**src/rtl/aabb_overlap_seq_pkg.sv**
```systemverilog
// Shared types and constants for the sequential AABB overlap checker.
// Contents: FSM state enum, axis codes, the "no separating axis" code,
// the default coordinate width and the index of the last subtraction step.
package coll_det_pkg;

    localparam int unsigned W_DEFAULT = 16;
    localparam int unsigned NUM_AXES  = 3;

    typedef enum logic [1:0] {
        IDLE,
        CALC,
        DONE
    } state_e;

    localparam logic [1:0] AX_X     = 2'd0;
    localparam logic [1:0] AX_Y     = 2'd1;
    localparam logic [1:0] AX_Z     = 2'd2;
    localparam logic [1:0] SEP_NONE = 2'b11;

    // Two subtractions per axis, steps 0..5.
    localparam logic [2:0] LAST_STEP = 3'd5;

endpackage

```
**src/rtl/aabb_overlap_seq_if.sv**
```systemverilog
// Handshake and data bundle for aabb_overlap_seq.
// master: upstream/downstream side (drives boxes and out_ready).
// slave : the checker (drives in_ready and the result fields).
// Boxes are packed x=[W-1:0], y=[2W-1:W], z=[3W-1:2W].
interface aabb_overlap_seq_if
    import coll_det_pkg::*;
#(
    parameter int unsigned W = W_DEFAULT
);
    logic           in_valid;
    logic           in_ready;
    logic [3*W-1:0] a_min;
    logic [3*W-1:0] a_max;
    logic [3*W-1:0] b_min;
    logic [3*W-1:0] b_max;
    logic           out_valid;
    logic           out_ready;
    logic           collide;
    logic [1:0]     sep_axis;
    logic [W-1:0]   min_overlap;

    modport master (
        output in_valid, a_min, a_max, b_min, b_max, out_ready,
        input  in_ready, out_valid, collide, sep_axis, min_overlap
    );

    modport slave (
        input  in_valid, a_min, a_max, b_min, b_max, out_ready,
        output in_ready, out_valid, collide, sep_axis, min_overlap
    );
endinterface

```
**src/rtl/aabb_overlap_seq_sub_borrow_w.sv**
```systemverilog
// Combinational W-bit subtractor: d = x - y (mod 2^W), borrow = (x < y).
// Ports: x, y (operands); d (difference); borrow (1 when x < y unsigned).
module sub_borrow_w #(
    parameter int unsigned W = 16
) (
    input  logic [W-1:0] x,
    input  logic [W-1:0] y,
    output logic [W-1:0] d,
    output logic         borrow
);
    logic [W:0] sum;

    // x + ~y + 1 in W+1 bits; the carry-out is the inverted borrow.
    assign sum    = {1'b0, x} + {1'b0, ~y} + {{W{1'b0}}, 1'b1};
    assign d      = sum[W-1:0];
    assign borrow = ~sum[W];
endmodule

```
**src/rtl/aabb_overlap_seq.sv**
```systemverilog
// Sequential 3-axis AABB overlap checker. One shared subtractor evaluates
// six differences (two per axis), one per cycle, exiting on the first borrow.
// Ports: clk, rst (sync, active-high); bus (slave modport): in_valid/in_ready,
// a_min/a_max/b_min/b_max boxes, out_valid/out_ready, collide, sep_axis,
// min_overlap.
module aabb_overlap_seq
    import coll_det_pkg::*;
#(
    parameter int unsigned W    = W_DEFAULT,
    parameter int unsigned AXES = NUM_AXES
) (
    input logic               clk,
    input logic               rst,
    aabb_overlap_seq_if.slave bus
);
    state_e         state_q, state_d;
    logic [2:0]     step_q, step_d;
    logic [3*W-1:0] a_min_q, a_min_d, a_max_q, a_max_d;
    logic [3*W-1:0] b_min_q, b_min_d, b_max_q, b_max_d;
    logic [W-1:0]   run_min_q, run_min_d;
    logic           collide_q, collide_d;
    logic [1:0]     sep_q, sep_d;
    logic [W-1:0]   min_ov_q, min_ov_d;

    logic [W-1:0]   a_min_ax [AXES];
    logic [W-1:0]   a_max_ax [AXES];
    logic [W-1:0]   b_min_ax [AXES];
    logic [W-1:0]   b_max_ax [AXES];
    logic [1:0]     axis;
    logic [W-1:0]   op_x, op_y, diff, new_min;
    logic           borrow;

    always_comb begin
        for (int unsigned i = 0; i < AXES; i++) begin
            a_min_ax[i] = a_min_q[i*W +: W];
            a_max_ax[i] = a_max_q[i*W +: W];
            b_min_ax[i] = b_min_q[i*W +: W];
            b_max_ax[i] = b_max_q[i*W +: W];
        end
    end

    assign axis = step_q[2:1];

    // Even step: a_max - b_min; odd step: b_max - a_min.
    always_comb begin
        op_x = '0;
        op_y = '0;
        case (axis)
            AX_X: begin
                op_x = step_q[0] ? b_max_ax[0] : a_max_ax[0];
                op_y = step_q[0] ? a_min_ax[0] : b_min_ax[0];
            end
            AX_Y: begin
                op_x = step_q[0] ? b_max_ax[1] : a_max_ax[1];
                op_y = step_q[0] ? a_min_ax[1] : b_min_ax[1];
            end
            AX_Z: begin
                op_x = step_q[0] ? b_max_ax[2] : a_max_ax[2];
                op_y = step_q[0] ? a_min_ax[2] : b_min_ax[2];
            end
            default: ;
        endcase
    end

    sub_borrow_w #(
        .W (W)
    ) u_sub (
        .x      (op_x),
        .y      (op_y),
        .d      (diff),
        .borrow (borrow)
    );

    assign new_min = (diff < run_min_q) ? diff : run_min_q;

    always_comb begin
        state_d   = state_q;
        step_d    = step_q;
        a_min_d   = a_min_q;
        a_max_d   = a_max_q;
        b_min_d   = b_min_q;
        b_max_d   = b_max_q;
        run_min_d = run_min_q;
        collide_d = collide_q;
        sep_d     = sep_q;
        min_ov_d  = min_ov_q;
        case (state_q)
            IDLE: begin
                if (bus.in_valid) begin
                    a_min_d   = bus.a_min;
                    a_max_d   = bus.a_max;
                    b_min_d   = bus.b_min;
                    b_max_d   = bus.b_max;
                    step_d    = '0;
                    run_min_d = '1;
                    state_d   = CALC;
                end
            end
            CALC: begin
                if (borrow) begin
                    collide_d = 1'b0;
                    sep_d     = axis;
                    min_ov_d  = '0;
                    state_d   = DONE;
                end else begin
                    run_min_d = new_min;
                    if (step_q == LAST_STEP) begin
                        collide_d = 1'b1;
                        sep_d     = SEP_NONE;
                        min_ov_d  = new_min;
                        state_d   = DONE;
                    end else begin
                        step_d = step_q + 3'd1;
                    end
                end
            end
            DONE: begin
                if (bus.out_ready) begin
                    state_d = IDLE;
                end
            end
            default: state_d = IDLE;
        endcase
    end

    always_ff @(posedge clk) begin
        if (rst) begin
            state_q   <= IDLE;
            step_q    <= '0;
            a_min_q   <= '0;
            a_max_q   <= '0;
            b_min_q   <= '0;
            b_max_q   <= '0;
            run_min_q <= '1;
            collide_q <= 1'b0;
            sep_q     <= SEP_NONE;
            min_ov_q  <= '0;
        end else begin
            state_q   <= state_d;
            step_q    <= step_d;
            a_min_q   <= a_min_d;
            a_max_q   <= a_max_d;
            b_min_q   <= b_min_d;
            b_max_q   <= b_max_d;
            run_min_q <= run_min_d;
            collide_q <= collide_d;
            sep_q     <= sep_d;
            min_ov_q  <= min_ov_d;
        end
    end

    assign bus.in_ready    = (state_q == IDLE);
    assign bus.out_valid   = (state_q == DONE);
    assign bus.collide     = collide_q;
    assign bus.sep_axis    = sep_q;
    assign bus.min_overlap = min_ov_q;
endmodule

```
**src/flat_wrapper.sv**
```systemverilog
// flat-port wrapper written by rule: the top's interface ports become plain ports
module aabb_overlap_seq_flat import coll_det_pkg::*;
#(
    parameter int unsigned W    = W_DEFAULT,
    parameter int unsigned AXES = NUM_AXES
)
  (clk, rst, bus_in_valid, bus_a_min, bus_a_max, bus_b_min, bus_b_max, bus_out_ready, bus_in_ready, bus_out_valid, bus_collide, bus_sep_axis, bus_min_overlap);
  aabb_overlap_seq_if #(.W(W)) bus_i ();
  input logic clk;
  input logic rst;
  input wire logic [$bits(bus_i.in_valid)-1:0] bus_in_valid;
  input wire logic [$bits(bus_i.a_min)-1:0] bus_a_min;
  input wire logic [$bits(bus_i.a_max)-1:0] bus_a_max;
  input wire logic [$bits(bus_i.b_min)-1:0] bus_b_min;
  input wire logic [$bits(bus_i.b_max)-1:0] bus_b_max;
  input wire logic [$bits(bus_i.out_ready)-1:0] bus_out_ready;
  output wire logic [$bits(bus_i.in_ready)-1:0] bus_in_ready;
  output wire logic [$bits(bus_i.out_valid)-1:0] bus_out_valid;
  output wire logic [$bits(bus_i.collide)-1:0] bus_collide;
  output wire logic [$bits(bus_i.sep_axis)-1:0] bus_sep_axis;
  output wire logic [$bits(bus_i.min_overlap)-1:0] bus_min_overlap;
  assign bus_i.in_valid = bus_in_valid;
  assign bus_i.a_min = bus_a_min;
  assign bus_i.a_max = bus_a_max;
  assign bus_i.b_min = bus_b_min;
  assign bus_i.b_max = bus_b_max;
  assign bus_i.out_ready = bus_out_ready;
  assign bus_in_ready = bus_i.in_ready;
  assign bus_out_valid = bus_i.out_valid;
  assign bus_collide = bus_i.collide;
  assign bus_sep_axis = bus_i.sep_axis;
  assign bus_min_overlap = bus_i.min_overlap;
  aabb_overlap_seq #(.W(W), .AXES(AXES)) u_core (.clk(clk), .rst(rst), .bus(bus_i));
endmodule
```
**config.mk**
```make
export PLATFORM = ihp-sg13g2
export DESIGN_NAME = aabb_overlap_seq_flat
export DESIGN_NICKNAME = d
export VERILOG_FILES = /design/src/rtl/aabb_overlap_seq_pkg.sv /design/src/rtl/aabb_overlap_seq_if.sv /design/src/rtl/aabb_overlap_seq_sub_borrow_w.sv /design/src/rtl/aabb_overlap_seq.sv /design/src/flat_wrapper.sv
export SDC_FILE = /design/constraint.sdc
export NUM_CORES = 1
export LEC_CHECK = 0
export ABC_CLOCK_PERIOD_IN_PS = 4200
export BUFFER_PORTS_ARGS = -buffer_cell sg13g2_buf_2
export CORE_MARGIN = 25
export CORE_UTILIZATION = 55
export DETAILED_ROUTE_END_ITERATION = 8
export PLACE_DENSITY = 0.8
export SETUP_SLACK_MARGIN = 0.4
export SLEW_MARGIN = 40
export SYNTH_ARGS = -nofsm -noshare
export SYNTH_HDL_FRONTEND = slang
export SYNTH_SLANG_ARGS = --single-unit
export TNS_END_PERCENT = 30
```
**constraint.sdc**
```tcl
create_clock -name clk -period 4.2 [get_ports clk]
set_input_delay 0.21 -clock clk [delete_from_list [all_inputs] [get_ports clk]]
set_output_delay 0.21 -clock clk [all_outputs]
set_load 0.05 [all_outputs]
```
* Word level (Yosys, flattened, before mapping)
Index checks and enable logic that the tools add are counted.
** Storage, ports and cells
- Register bits :: 232
- Output and inout port bits :: 21
** Operators by class
- Add/subtract/negate cells :: 3
- Order comparisons :: 1
- Eq/ne operators :: 11
- Multiplexer cells :: 27
- Bitwise operators :: 1
- Reduce and logical (&&, ||, !) cells :: 8
** Operators by type and width (count)
- two-way mux 16 bit :: 11
- case mux 16 bit (3 select lines) :: 2
- case mux 16 bit (2 select lines) :: 1
- adder 16 x 16 -> 17 bit :: 1
- adder 17 x 1 -> 17 bit (second input constant) :: 1
- < comparator 16 bit :: 1
- inverter 16 bit :: 1
- two-way mux 2 bit :: 6
- two-way mux 3 bit :: 3
- != test 2 bit (second input constant) :: 4
- case mux 2 bit (3 select lines) :: 1
- case mux 3 bit (2 select lines) :: 1
- AND reduction 3 bit :: 2
- == test 2 x 1 -> 1 bit (second input constant) :: 2
- == test 2 bit (second input constant) :: 2
- logical NOT 2 bit :: 2
- AND reduction 2 bit :: 2
- AND reduction 4 bit :: 1
- adder 3 x 1 -> 3 bit (second input constant) :: 1
- == test 3 bit (second input constant) :: 1
- != test 3 x 2 -> 1 bit (second input constant) :: 1
- two-way mux 1 bit :: 2
- != test 2 x 1 -> 1 bit (second input constant) :: 1
- nonzero test 2 bit :: 1

* Logic depth before layout (Yosys ltp)
Gate-level depths: netlist (run 1).
- Depth after elaboration :: 9
- Mapped depth :: 25
- Gate-level depth less buffers :: 16

* Hierarchy
From an unflattened synthesis (run 1), not the netlist that was laid out.
** Unflattened totals
- Cell total of the unflattened synthesis :: 1469
- Area total of the unflattened synthesis :: 22673.1 µm²
** By module, submodules not included
- aabb_overlap_seq :: instances 1, cells an instance 1329, area each 21241.7 µm², sequential area each 11365.4 µm²
- sub_borrow_w :: instances 1, cells an instance 140, area each 1431.4 µm², sequential area each 0.0 µm²

* Worst setup path before layout (run 1)
No wires, ideal clock.
- Path kind :: register -> register
- Start point :: register u_core.step_q[1]
- End point :: register u_core.run_min_q[10]
- Arrival :: 2.959 ns
- Required time :: 4.062 ns
- Setup slack :: 1.103 ns
- Cell stages (with the launch flop) :: 24
- Path buffers :: 7
- Period minus slack after synthesis :: 3.097 ns
- Cell sequence :: dfrbpq_1 -> buf_8 -> buf_16 -> buf_4 -> mux2_1 -> mux4_1 -> nand2b_1 -> and2_1 -> a221oi_1 -> buf_2 -> a221oi_1 -> o21ai_1 -> nand3_1 -> a21o_1 -> a221oi_1 -> buf_4 -> a21oi_2 -> xnor2_1 -> a221oi_1 -> a21o_1 -> buf_8 -> nor2_2 -> buf_8 -> a221oi_1
** On the way
- Longest elaborated chain between the ends :: 9
- Elaborated cells between the ends (all ways) :: 14
- Classes of those cells :: add/sub: 2; order compare: 1; eq/ne: 3; mux: 5; bitwise: 1; reduce/logical: 2
** Ends and longest elaborated chain
- start: declaration :: line aabb_overlap_seq.sv:17 : logic [2:0] step_q, step_d;
- start signal: assignment :: line aabb_overlap_seq.sv:140 : step_q <= step_d;
- == test 2 bit (tied with other cells) :: line aabb_overlap_seq.sv:48 : case (axis)
- case mux 16 bit (3 select lines) :: line aabb_overlap_seq.sv:48
- inverter 16 bit :: line aabb_overlap_seq_sub_borrow_w.sv:14 : assign sum = {1'b0, x} + {1'b0, ~y} + {{W{1'b0}}, 1'b1};
- adder 16 x 16 -> 17 bit * :: line aabb_overlap_seq_sub_borrow_w.sv:14
- adder 17 x 1 -> 17 bit * :: line aabb_overlap_seq_sub_borrow_w.sv:14
- < comparator 16 bit :: line aabb_overlap_seq.sv:74 : assign new_min = (diff < run_min_q) ? diff : run_min_q;
- two-way mux 16 bit :: line aabb_overlap_seq.sv:74
- two-way mux 16 bit :: line aabb_overlap_seq.sv:100 : if (borrow) begin
- case mux 16 bit (2 select lines) :: line aabb_overlap_seq.sv:87 : case (state_q)
- end signal: assignment :: line aabb_overlap_seq.sv:145 : run_min_q <= run_min_d;
- end: declaration :: line aabb_overlap_seq.sv:20 : logic [W-1:0] run_min_q, run_min_d;
Every way passes the cells marked *; elsewhere a longest branch is shown, timed or not. The select of a mux whose other input is x is not followed.
A chain may end at the register's enable or synchronous reset.

* Worst setup path in the final report (run 1)
- Start point :: register u_core.step_q[1]
- End point :: register u_core.min_ov_q[13] (netlist: u_core.bus.min_overlap[13])
** On the way
- Longest elaborated chain between the ends :: 9
- Elaborated cells between the ends (all ways) :: 15
- Classes of those cells :: add/sub: 2; order compare: 1; eq/ne: 4; mux: 5; bitwise: 1; reduce/logical: 2
** Ends and longest elaborated chain
- == test 2 bit (tied with other cells) :: line aabb_overlap_seq.sv:48
- case mux 16 bit (3 select lines) :: line aabb_overlap_seq.sv:48
- inverter 16 bit :: line aabb_overlap_seq_sub_borrow_w.sv:14
- adder 16 x 16 -> 17 bit :: line aabb_overlap_seq_sub_borrow_w.sv:14
- adder 17 x 1 -> 17 bit :: line aabb_overlap_seq_sub_borrow_w.sv:14
- < comparator 16 bit :: line aabb_overlap_seq.sv:74
- two-way mux 16 bit :: line aabb_overlap_seq.sv:74
- two-way mux 16 bit :: line aabb_overlap_seq.sv:107 : if (step_q == LAST_STEP) begin
- two-way mux 16 bit :: line aabb_overlap_seq.sv:100
- end signal: assignment :: line aabb_overlap_seq.sv:148 : min_ov_q <= min_ov_d;
- end: declaration :: line aabb_overlap_seq.sv:23 : logic [W-1:0] min_ov_q, min_ov_d;
Parallel ways exist; a longest one is shown, timed or not. The select of a mux whose other input is x is not followed.

==> results of run 1 <==
[registers in the layout, summed over array words and instances, names as in the netlist]
signal                  cells
u_core.b_max_q             48
u_core.bus.min_overlap     16
u_core.a_min_q             48
u_core.b_min_q             48
u_core.a_max_q             48
u_core.state_q              2
u_core.bus.collide          1
u_core.step_q               3
u_core.bus.sep_axis         2
u_core.run_min_q           16
[critical path, stage by stage, from the launching register on]
cell	delay, ns
dfrbpq_2	0.24
buf_1	0.16
buf_4	0.16
buf_2	0.15
mux2_1	0.19
mux2_1	0.16
xor2_1	0.11
mux2_1	0.18
a22oi_1	0.08
a21o_1	0.15
o21ai_1	0.13
nand3_1	0.15
buf_1	0.11
and2_1	0.08
a221oi_1	0.13
buf_2	0.14
buf_1	0.09
nor2_1	0.04
a221oi_1	0.23
and2_1	0.16
a21o_1	0.14
buf_1	0.18
buf_2	0.16
o21ai_1	0.07
nand3_1	0.06
[final cells by class]
cell class                      instances  share of cell area
Inverter                               32             0.00584
Sequential cell                       232               0.377
Clock buffer                           41              0.0552
Tie cell                              232              0.0559
Timing Repair Buffer                  416               0.115
Multi-Input combinational cell       1203               0.391
[power by group through the flow]
stage | Combinational, uW | Clock, uW | Sequential [uW]
after floorplan | 1930 | 0 | 3410
after global placement | 2410 | 0 | 3460
after detailed placement | 2490 | 0 | 3470
after CTS | 2520 | 1920 | 3450
after global routing | 2870 | 2000 | 3470
final | 2610 | 1920 | 3450
[cell usage after synthesis (24+ instances only)]
master / instances
o21ai_1: 37
a22oi_1: 49
buf_1: 112
a221oi_1: 47
nor3_1: 43
inv_1: 32
nor2_1: 58
and2_1: 32
dfrbpq_1: 232
nand2_1: 406
nand3_1: 44
nand2b_1: 24
mux2_1: 85
nor2b_1: 34
a21oi_1: 223
[cell families after synthesis]
kind of cell,share of synthesized area
simple gates,0.232
compound gates,0.157
flops,0.462
buf+inv,0.0586
mux,0.0705
xor+xnor,0.0195
other cells,0.000295
[per-layer routing]
layer   share of wire  global-route usage
Metal5        0.00089            0.000100
Metal4          0.048             0.00402
Metal3           0.45               0.180
Metal2           0.50               0.273
[repair_timing]
item	CTS	global route
endpoints found under the hold margin	0	0
cloned	0	0
pin swaps	3	10
setup buffers	5	7
gates resized for setup	2	14
endpoints found under the setup margin	29	29
[path summary, 6_finish.rpt]
| path | endpoint | cells after the start |
|---|---|---|
| setup reg to reg | u_core.bus.min_overlap[13]$_SDFFE_PP0P_ | 24 |
| hold reg to reg | u_core.bus.collide$_SDFFE_PP0P_ | 2 |
| hold / removal | u_core.a_min_q[9]$_SDFFE_PP0P_ | 3 |
| setup / recovery | u_core.bus.min_overlap[13]$_SDFFE_PP0P_ | 24 |
[through the flow]
stage / utilization / setup WS, ns / area, sq um
2_1_floorplan: - / 1.10 / 26300
3_3_place_gp: 0.647 / 0.279 / 28300
3_5_place_dp: 0.647 / 0.109 / 28300
4_1_cts: 0.686 / 0.402 / 30100
5_1_grt: 0.688 / 0.380 / 30100
6_report: 0.688 / 0.619 / 30100
==> flow_summary.yaml, run 1 <==
status:
  status: "finished, final reports clean"
synth:
  ys_seq_elements: 232
  yosys_most_used_dff: "dfrbpq_1"
  synth_cell_types: 36
  syn_inst: 1610
  yosysSeqAreaShare: 0.462
  synthTopCellsByArea: "dfrbpq_1, nand2_1, a21oi_1, mux2_1, buf_1"
  synth_area_leader_cell: "dfrbpq_1"
  syn_avg_cell_area_sq_um: 15.3
  syn_area_sq_mm: 0.0246
  synth.top_cell.area_share: 0.462
  ys_warn_count: 1
finish:
  fillers: 2141
  multiInputGateArea_sq_mm: 0.0118
  drive_gt1_frac: 0.136
  most-common-layout-cells: "nand2_1, buf_2, tiehi"
  finalNonFillerCells: 2156
  antenna_cells: 0
  nNetsFinal: 2351
  final_common_cell: "nand2_1"
  area_growth_pct: 22.6
  ff_latch_area_sq_mm: 0.0114
setup_path:
  path_class: "reg -> reg"
  worstSetupStartpoint: "u_core.step_q[1]$_SDFFE_PP0P_"
  end_kind: "register"
  cp_max_fo: 8
  cp.required_ns: 4.37
  rrSetupSlack_ns: 0.62
  r2r_start: "u_core.step_q[1]$_SDFFE_PP0P_"
  start_kind: "register"
  critical_path_arrival_ns: 3.75
floorplan:
  die_y_microns: 261
  start_util: 0.561
  die_area_sq_mm: 0.0683
  die_x_microns: 261
  io_pins: 217
  core_area_sq_mm: 0.0438
  n_tap_cell: 0
  row_count: 55
worst_hold_path:
  hp-start: "bus_a_min[9]"
  hp-class: "in -> reg"
sta:
  fmax_ghz: 0.279
  fin_crit_ns: 3.58
  rsz0062_at_grt: "yes"
  setup_tns_ns: 0
  tightest_slew_ns: 0.395
  finalSetupViolCount: 0
  slew_violations: 0
  skew_ns: 0.0137
  timing.slew.headroom: 0.842
  drv_fanout: 0
  finalHoldViolCount: 0
  finalCritPeriodShare: 0.853
  holdWs_ns: 0.0890
routing:
  first_pass_iters: 7
  metal3WireLength_microns: 26700
  routed-wl-metal4_microns: 2880
  vias: 13000
  via_per_inst: 6.02
  drtIter0Drc: 959
  drt_wl_total_microns: 59400
  wl_metal2_microns: 29800
  wire_per_inst_microns: 27.6
  drc: 0
  drt.antenna.violating_nets: 0
place:
  port-buffer-count: 216
  numPlacedInstances: 2103
  place_congestion: 0.554
  post-dp-hpwl_microns: 49300
power_and_ir_drop:
  p_sw_uw: 2470
  pwr-share-comb: 0.327
  switching_share: 0.310
  ir_drop_uv: 16000
  p_total_uw: 7980
  pwr-share-seq: 0.432
  pwr-share-clk: 0.240
  internal-power_uw: 5510
  p_per_area_mw_per_mm2: 265
  power_leakage_uw: 1.02
grt:
  overflow: 0
  antenna_found_initial: 0
  track_usage: 0.112
  grt_max_degree: 9
  grt_pass1_wl_microns: 90000
  grt_pass1_vias: 13100
clocking:
  cts.clk_slew.worst_paths_ns: 0.03
  ctsHoldBuffers: 0
  cts_buffer_depth: 3
  h-tree-depth: 3
  root_buffer: "buf_8"
  clk-insertion-delay-late_ns: 0.30
  cts_sinks: 232
  cts_buffers: 38
  cts_tree: "built"
run:
  cap_violations: 0
No activity file was read; power rests on OpenSTA's default activity.
==> inputs of run 2 (changes only) <==
- CORE_UTILIZATION: 55 -> 58
- PLACE_DENSITY: 0.8 -> 0.83
==> run 2 against run 1 <==
Against the previous run:
- die area fell by 4.2%
- flip-flop and latch count did not move
- combinational power rose by 2%
- setup slack got worse by 0.15 ns
- clock power barely moved
- register-to-register slack got worse by 0.15 ns
- non-clock buffer count rose by 2
- wire length fell by 0.14%
- worst hold slack got worse by 0.00091 ns
- core utilization rose by 3.2 points
- via count rose by 1.0%
- critical path type unchanged
==> flow_summary.yaml, run 2 (same netlist as run 1, synthesis figures left out) <==
setup_path:
  path_cells: "buf_2, buf_2, buf_1, mux2_1, mux4_1, nand2b_1, and2_1, a221oi_1, a221oi_1, buf_2, o21ai_1, nand3_1, buf_1, and2_1, a221oi_1, buf_2, buf_1, a21o_1, a221oi_1, and2_1, a21oi_2, nand3_1, buf_2, a221oi_1"
  r2r_start: "u_core.step_q[1]$_SDFFE_PP0P_"
  cp_slowest_stage_delay_ns: 0.23
  cp.required_ns: 4.34
  r2r-end: "u_core.run_min_q[2]$_SDFFE_PP1P_"
  rrSetupSlack_ns: 0.47
  reg2reg_depth: 24
  start_kind: "register"
  end_kind: "register"
  path_class: "reg -> reg"
  critical_path_arrival_ns: 3.87
  cp_max_fo: 8
  crit_slowest_cell: "dfrbpq_2"
power_and_ir_drop:
  switching_share: 0.314
  ir_drop_uv: 10900
  p_per_area_mw_per_mm2: 267
  power_leakage_uw: 0.901
  internal-power_uw: 5510
  pwr-share-seq: 0.429
  p_total_uw: 8030
  pwr-share-clk: 0.239
  p_sw_uw: 2520
  pwr-share-comb: 0.332
routing:
  drt.antenna.violating_nets: 0
  drtIter0Drc: 803
  drc: 0
  first_pass_iters: 5
  drt_wl_total_microns: 59300
  vias: 13100
  wire_per_inst_microns: 27.5
  via_per_inst: 6.08
run:
  cap_violations: 0
grt:
  grt_use_metal4: 0.00591
  grt_max_degree: 9
  busiest_layer: "Metal2"
  track_usage: 0.117
  metal3_usage: 0.183
  antenna_found_initial: 0
  grt_pass1_vias: 12800
  grt_pass1_wl_microns: 89200
  overflow: 0
  grtUsagemetal2: 0.290
sta:
  drv_fanout: 0
  rsz0062_at_grt: "yes"
  fmax_ghz: 0.268
  fin_crit_ns: 3.73
  finalHoldViolCount: 0
  holdWs_ns: 0.0880
  setup_tns_ns: 0
  slew_violations: 0
  tightest_slew_ns: 0.436
  finalSetupViolCount: 0
  finalCritPeriodShare: 0.889
  timing.slew.headroom: 0.826
  skew_ns: 0.0123
clocking:
  cts_sinks: 232
  cts_buffer_depth: 3
  clk-insertion-delay-late_ns: 0.30
  h-tree-depth: 3
  cts_buffers: 38
  cts_tree: "built"
  root_buffer: "buf_8"
  cts.clk_slew.worst_paths_ns: 0.03
finish:
  area_growth_pct: 22.6
  finalNonFillerCells: 2158
  antenna_cells: 0
  fillers: 1950
  final_common_cell: "nand2_1"
  nNetsFinal: 2353
  most-common-layout-cells: "nand2_1, tiehi, buf_2, dfrbpq_1, a21oi_1"
  drive_gt1_frac: 0.133
worst_hold_path:
  min_to: "u_core.b_max_q[47]$_SDFFE_PP0P_"
  hp-class: "in -> reg"
  hold_path_depth: 3
  hp-start: "bus_b_max[47]"
floorplan:
  die_area_sq_mm: 0.0655
  start_util: 0.587
  die_x_microns: 256
  n_tap_cell: 0
  io_pins: 217
  row_count: 54
  core_area_sq_mm: 0.0418
  die_y_microns: 256
place:
  place_congestion: 0.569
  port-buffer-count: 216
  numPlacedInstances: 2095
  post-dp-hpwl_microns: 48900
status:
  status: "finished, final reports clean"
-- run 2: cell count changes in the layout (fill, tap and decap cells not counted), sizes merged --
| cell | previous run | this run |
|---|---|---|
| buf | 457 | 459 |
-- run 2: per-stage QoR --
step	cell area [sq um]	worst slack, ns	util
after floorplan	26300	1.10	-
after global placement	28300	0.381	0.675
after detailed placement	28300	0.165	0.675
after CTS	30000	0.418	0.717
after global routing	30100	0.338	0.720
final	30100	0.466	0.720
-- run 2: worst max-delay path, delay by kind of cell, from the launching register on --
family | cells | cell delay (ns)
AO/OA/AOI/OAI | 8 | 1.16
buffers and inverters | 8 | 1.09
flip-flops | 1 | 0.23
multiplexers | 2 | 0.36
AND/OR/NAND/NOR | 6 | 0.73
-- run 2: power groups by stage --
| stage | clock (uW) | sequential [uW] | combinational, uW |
|---|---|---|---|
| 2_1_floorplan | 0 | 3410 | 1930 |
| 5_1_grt | 2000 | 3460 | 2910 |
| 6_report | 1920 | 3450 | 2670 |
| 4_1_cts | 1920 | 3440 | 2530 |
| 3_3_place_gp | 0 | 3450 | 2390 |
| 3_5_place_dp | 0 | 3460 | 2480 |
-- run 2: metal layers --
metal   wire length, microns  part of all wire
Metal3                 26000              0.44
Metal5                     3          0.000051
Metal4                  3610             0.061
Metal2                 29700              0.50
-- run 2: how the worst max path moves through the flow --
stage,startpoint,to,slack [ns],cells after the start
final,u_core.step_q[1]$_SDFFE_PP0P_,u_core.run_min_q[2]$_SDFFE_PP1P_,0.47,24
after global placement,u_core.step_q[1]$_SDFFE_PP0P_,u_core.run_min_q[2]$_SDFFE_PP1P_,0.38,21
after CTS,u_core.step_q[1]$_SDFFE_PP0P_,u_core.run_min_q[2]$_SDFFE_PP1P_,0.42,20
after detailed placement,u_core.step_q[1]$_SDFFE_PP0P_,u_core.run_min_q[2]$_SDFFE_PP1P_,0.17,21
after floorplan,u_core.step_q[1]$_SDFFE_PP0P_,u_core.run_min_q[10]$_SDFFE_PP1P_,1.10,23
after global routing,u_core.step_q[1]$_SDFFE_PP0P_,u_core.run_min_q[14]$_SDFFE_PP1P_,0.34,24
-- run 2: final cells by class --
cell class,instances,area [sq um],area share
Inverter,32,174,0.00578
Clock buffer,41,1660,0.0552
Timing Repair Buffer,418,3460,0.115
Multi-Input combinational cell,1203,11800,0.391
Tie cell,232,1680,0.0559
Sequential cell,232,11400,0.377
-- run 2: timing repair --
item | 4_1_cts | 5_1_grt
setup buffers | 8 | 14
cloned | 0 | 0
hold buffers | 0 | 0
pin swaps | 5 | 10
resized for setup | 3 | 13
endpoints found under the setup margin | 30 | 33
==> inputs of run 3 (changes only) <==
- ABC_CLOCK_PERIOD_IN_PS: 4200 -> 4700
- CORE_UTILIZATION: 58 -> 62
- PLACE_DENSITY: 0.83 -> 0.89
- SYNTH_HIERARCHICAL: default -> 1
- clock period: 4.2 -> 4.7 ns (I/O delays scaled with it)
==> run 3 against run 2 <==
Against the previous run:
- power shrank 2.0%
- largest power group unchanged
- setup slack improved by 0.14 ns
- critical path depth is 2 lower
- wire length is 7.0% lower
- non-clock buffer count is 47 lower
==> flow_summary.yaml, run 3 <==
routing:
  routed-wl-metal4_microns: 3810
  drc: 0
  vias: 12100
  wire_per_inst_microns: 27.7
  first_pass_iters: 5
  drt.antenna.violating_nets: 0
  drt_wl_total_microns: 55200
  via_per_inst: 6.05
  wl_metal2_microns: 28600
  drtIter0Drc: 1175
  metal3WireLength_microns: 22800
grt:
  grt_pass1_vias: 11800
  track_usage: 0.123
  overflow: 0
  grt_max_degree: 9
  grt_pass1_wl_microns: 83200
  antenna_found_initial: 0
synth:
  synthTopCellsByArea: "dfrbpq_1, nand2_1, a21oi_1, mux2_1, buf_1"
  ys_warn_count: 5
  syn_inst: 1469
  netlist_top_cells_count: "nand2_1, a21oi_1, dfrbpq_1"
  yosysSeqAreaShare: 0.501
  syn_area_sq_mm: 0.0227
  synth.top_cell.area_share: 0.501
  synth_cell_types: 33
  yosys_most_used_dff: "dfrbpq_1"
  synth_area_leader_cell: "dfrbpq_1"
  ys_seq_elements: 232
  synth_most_common_cell: "nand2_1"
  syn_avg_cell_area_sq_um: 15.4
place:
  port-buffer-count: 216
  post-dp-hpwl_microns: 44600
  place_congestion: 0.549
  numPlacedInstances: 1954
floorplan:
  start_util: 0.630
  io_pins: 217
  row_count: 50
  n_tap_cell: 0
  die_y_microns: 241
  die_x_microns: 241
  die_area_sq_mm: 0.0582
  core_area_sq_mm: 0.0360
setup_path:
  start_kind: "register"
  rrSetupSlack_ns: 0.61
  end_kind: "register"
  r2r_start: "u_core/step_q[2]$_SDFFE_PP0P_"
  cp_max_fo: 8
  reg2reg_depth: 22
  path_class: "reg -> reg"
  cp.required_ns: 4.85
  worstSetupStartpoint: "u_core/step_q[2]$_SDFFE_PP0P_"
  critPathCapture: "u_core/run_min_q[0]$_SDFFE_PP1P_"
  r2r-end: "u_core/run_min_q[0]$_SDFFE_PP1P_"
  critical_path_arrival_ns: 4.25
sta:
  fmax_ghz: 0.244
  finalCritPeriodShare: 0.871
  rsz0062_at_grt: "no"
  tightest_slew_ns: 0.491
  finalSetupViolCount: 0
  holdWs_ns: 0.113
  timing.slew.headroom: 0.804
  skew_ns: 0.0113
  drv_fanout: 0
  slew_violations: 0
  finalHoldViolCount: 0
  fin_crit_ns: 4.09
  setup_tns_ns: 0
clocking:
  cts_sinks: 232
  ctsHoldBuffers: 0
  cts_buffers: 38
  clk-insertion-delay-late_ns: 0.30
  cts_tree: "built"
  cts.clk_slew.worst_paths_ns: 0.03
  root_buffer: "buf_8"
  cts_buffer_depth: 3
  h-tree-depth: 3
power_and_ir_drop:
  ir_drop_uv: 9980
  power_leakage_uw: 0.668
  p_per_area_mw_per_mm2: 279
finish:
  final_common_cell: "nand2_1"
  drive_gt1_frac: 0.137
  antenna_cells: 0
  area_growth_pct: 24.5
  nNetsFinal: 2192
  most-common-layout-cells: "nand2_1, a21oi_1, dfrbpq_1, tiehi, buf_2"
  finalNonFillerCells: 1997
status:
  status: "finished, final reports clean"
worst_hold_path:
  hp-class: "in -> reg"
run:
  cap_violations: 0
run 3: timing repair:
| action | CTS | global route |
|---|---|---|
| gates resized for setup | 0 | 5 |
| endpoints found under the setup margin | 0 | 21 |
| setup buffers | 0 | 2 |
run 3: power by group:
part / total [uW] / internal (uW) / switching [uW]
Combinational: 2850 / 1020 / 1840
Sequential: 3310 / 3150 / 160
Clock: 1710 / 1130 / 581
run 3: area by class of cell:
class	count	area, sq um
inverter	46	250
multi-input combinational	1075	10200
timing repair buffer	371	3090
clock buffer	41	1660
sequential	232	11400
fill	1500	7790
tie	232	1680
run 3: critical path, stage by stage, from the launching register on:
cell and delay [ns]:
dfrbpq_1 0.26, inv_1 0.11, nor2_1 0.30, buf_1 0.22
buf_1 0.21, a22oi_1 0.20, a21oi_1 0.20, nor2b_1 0.24
nor4_1 0.10, o21ai_1 0.10, a22oi_1 0.17, a221oi_1 0.23
nor3_2 0.12, nand4_1 0.07, nand4_1 0.20, or2_1 0.17
a221oi_1 0.20, o21ai_1 0.12, nor3_2 0.11, a21oi_2 0.12
and3_1 0.19, buf_1 0.17, a22oi_1 0.13
run 3: cell families (layout without fill, tap and decap cells):
| kind of cell | after synthesis | in the layout | synth area share |
|---|---|---|---|
| flops | 232 | 232 | 0.501 |
| mux | 66 | 66 | 0.0546 |
| other cells | 1 | 232 | 0.000320 |
| xor+xnor | 24 | 24 | 0.0154 |
| buf+inv | 161 | 458 | 0.0503 |
| simple gates | 603 | 603 | 0.211 |
| compound gates | 382 | 382 | 0.167 |
run 3: how the worst min path moves through the flow:
stage	startpoint	to	slack, ns	cells after the start
after floorplan	u_core/a_max_q[47]$_SDFFE_PP0P_	u_core/a_max_q[47]$_SDFFE_PP0P_	0.28	2
after global placement	u_core/b_max_q[24]$_SDFFE_PP0P_	u_core/b_max_q[24]$_SDFFE_PP0P_	0.29	2
after detailed placement	u_core/b_min_q[47]$_SDFFE_PP0P_	u_core/b_min_q[47]$_SDFFE_PP0P_	0.29	2
after CTS	bus_b_min[40]	u_core/b_min_q[40]$_SDFFE_PP0P_	0.09	3
after global routing	bus_a_min[14]	u_core/a_min_q[14]$_SDFFE_PP0P_	0.08	3
final	bus_a_min[14]	u_core/a_min_q[14]$_SDFFE_PP0P_	0.11	3
run 3: routing by layer:
| layer | vias up | GRT usage | part of all wire |
|---|---|---|---|
| Metal5 | - | 0 | 0.00072 |
| Metal3 | 577 | 0.180 | 0.41 |
| Metal1 | 6007 | - | - |
| Metal2 | 5488 | 0.318 | 0.52 |
| Metal4 | 11 | 0.0105 | 0.069 |
run 3: through the flow:
stage | total power, uW | setup WS, ns | util | cell area, sq um
floorplan | 5280 | 1.57 | - | 24400
global placement | 5930 | 0.945 | 0.737 | 26500
detailed placement | 6050 | 0.652 | 0.737 | 26500
CTS | 7770 | 0.609 | 0.783 | 28200
global route | 8230 | 0.392 | 0.784 | 28200
finish | 7870 | 0.607 | 0.784 | 28200
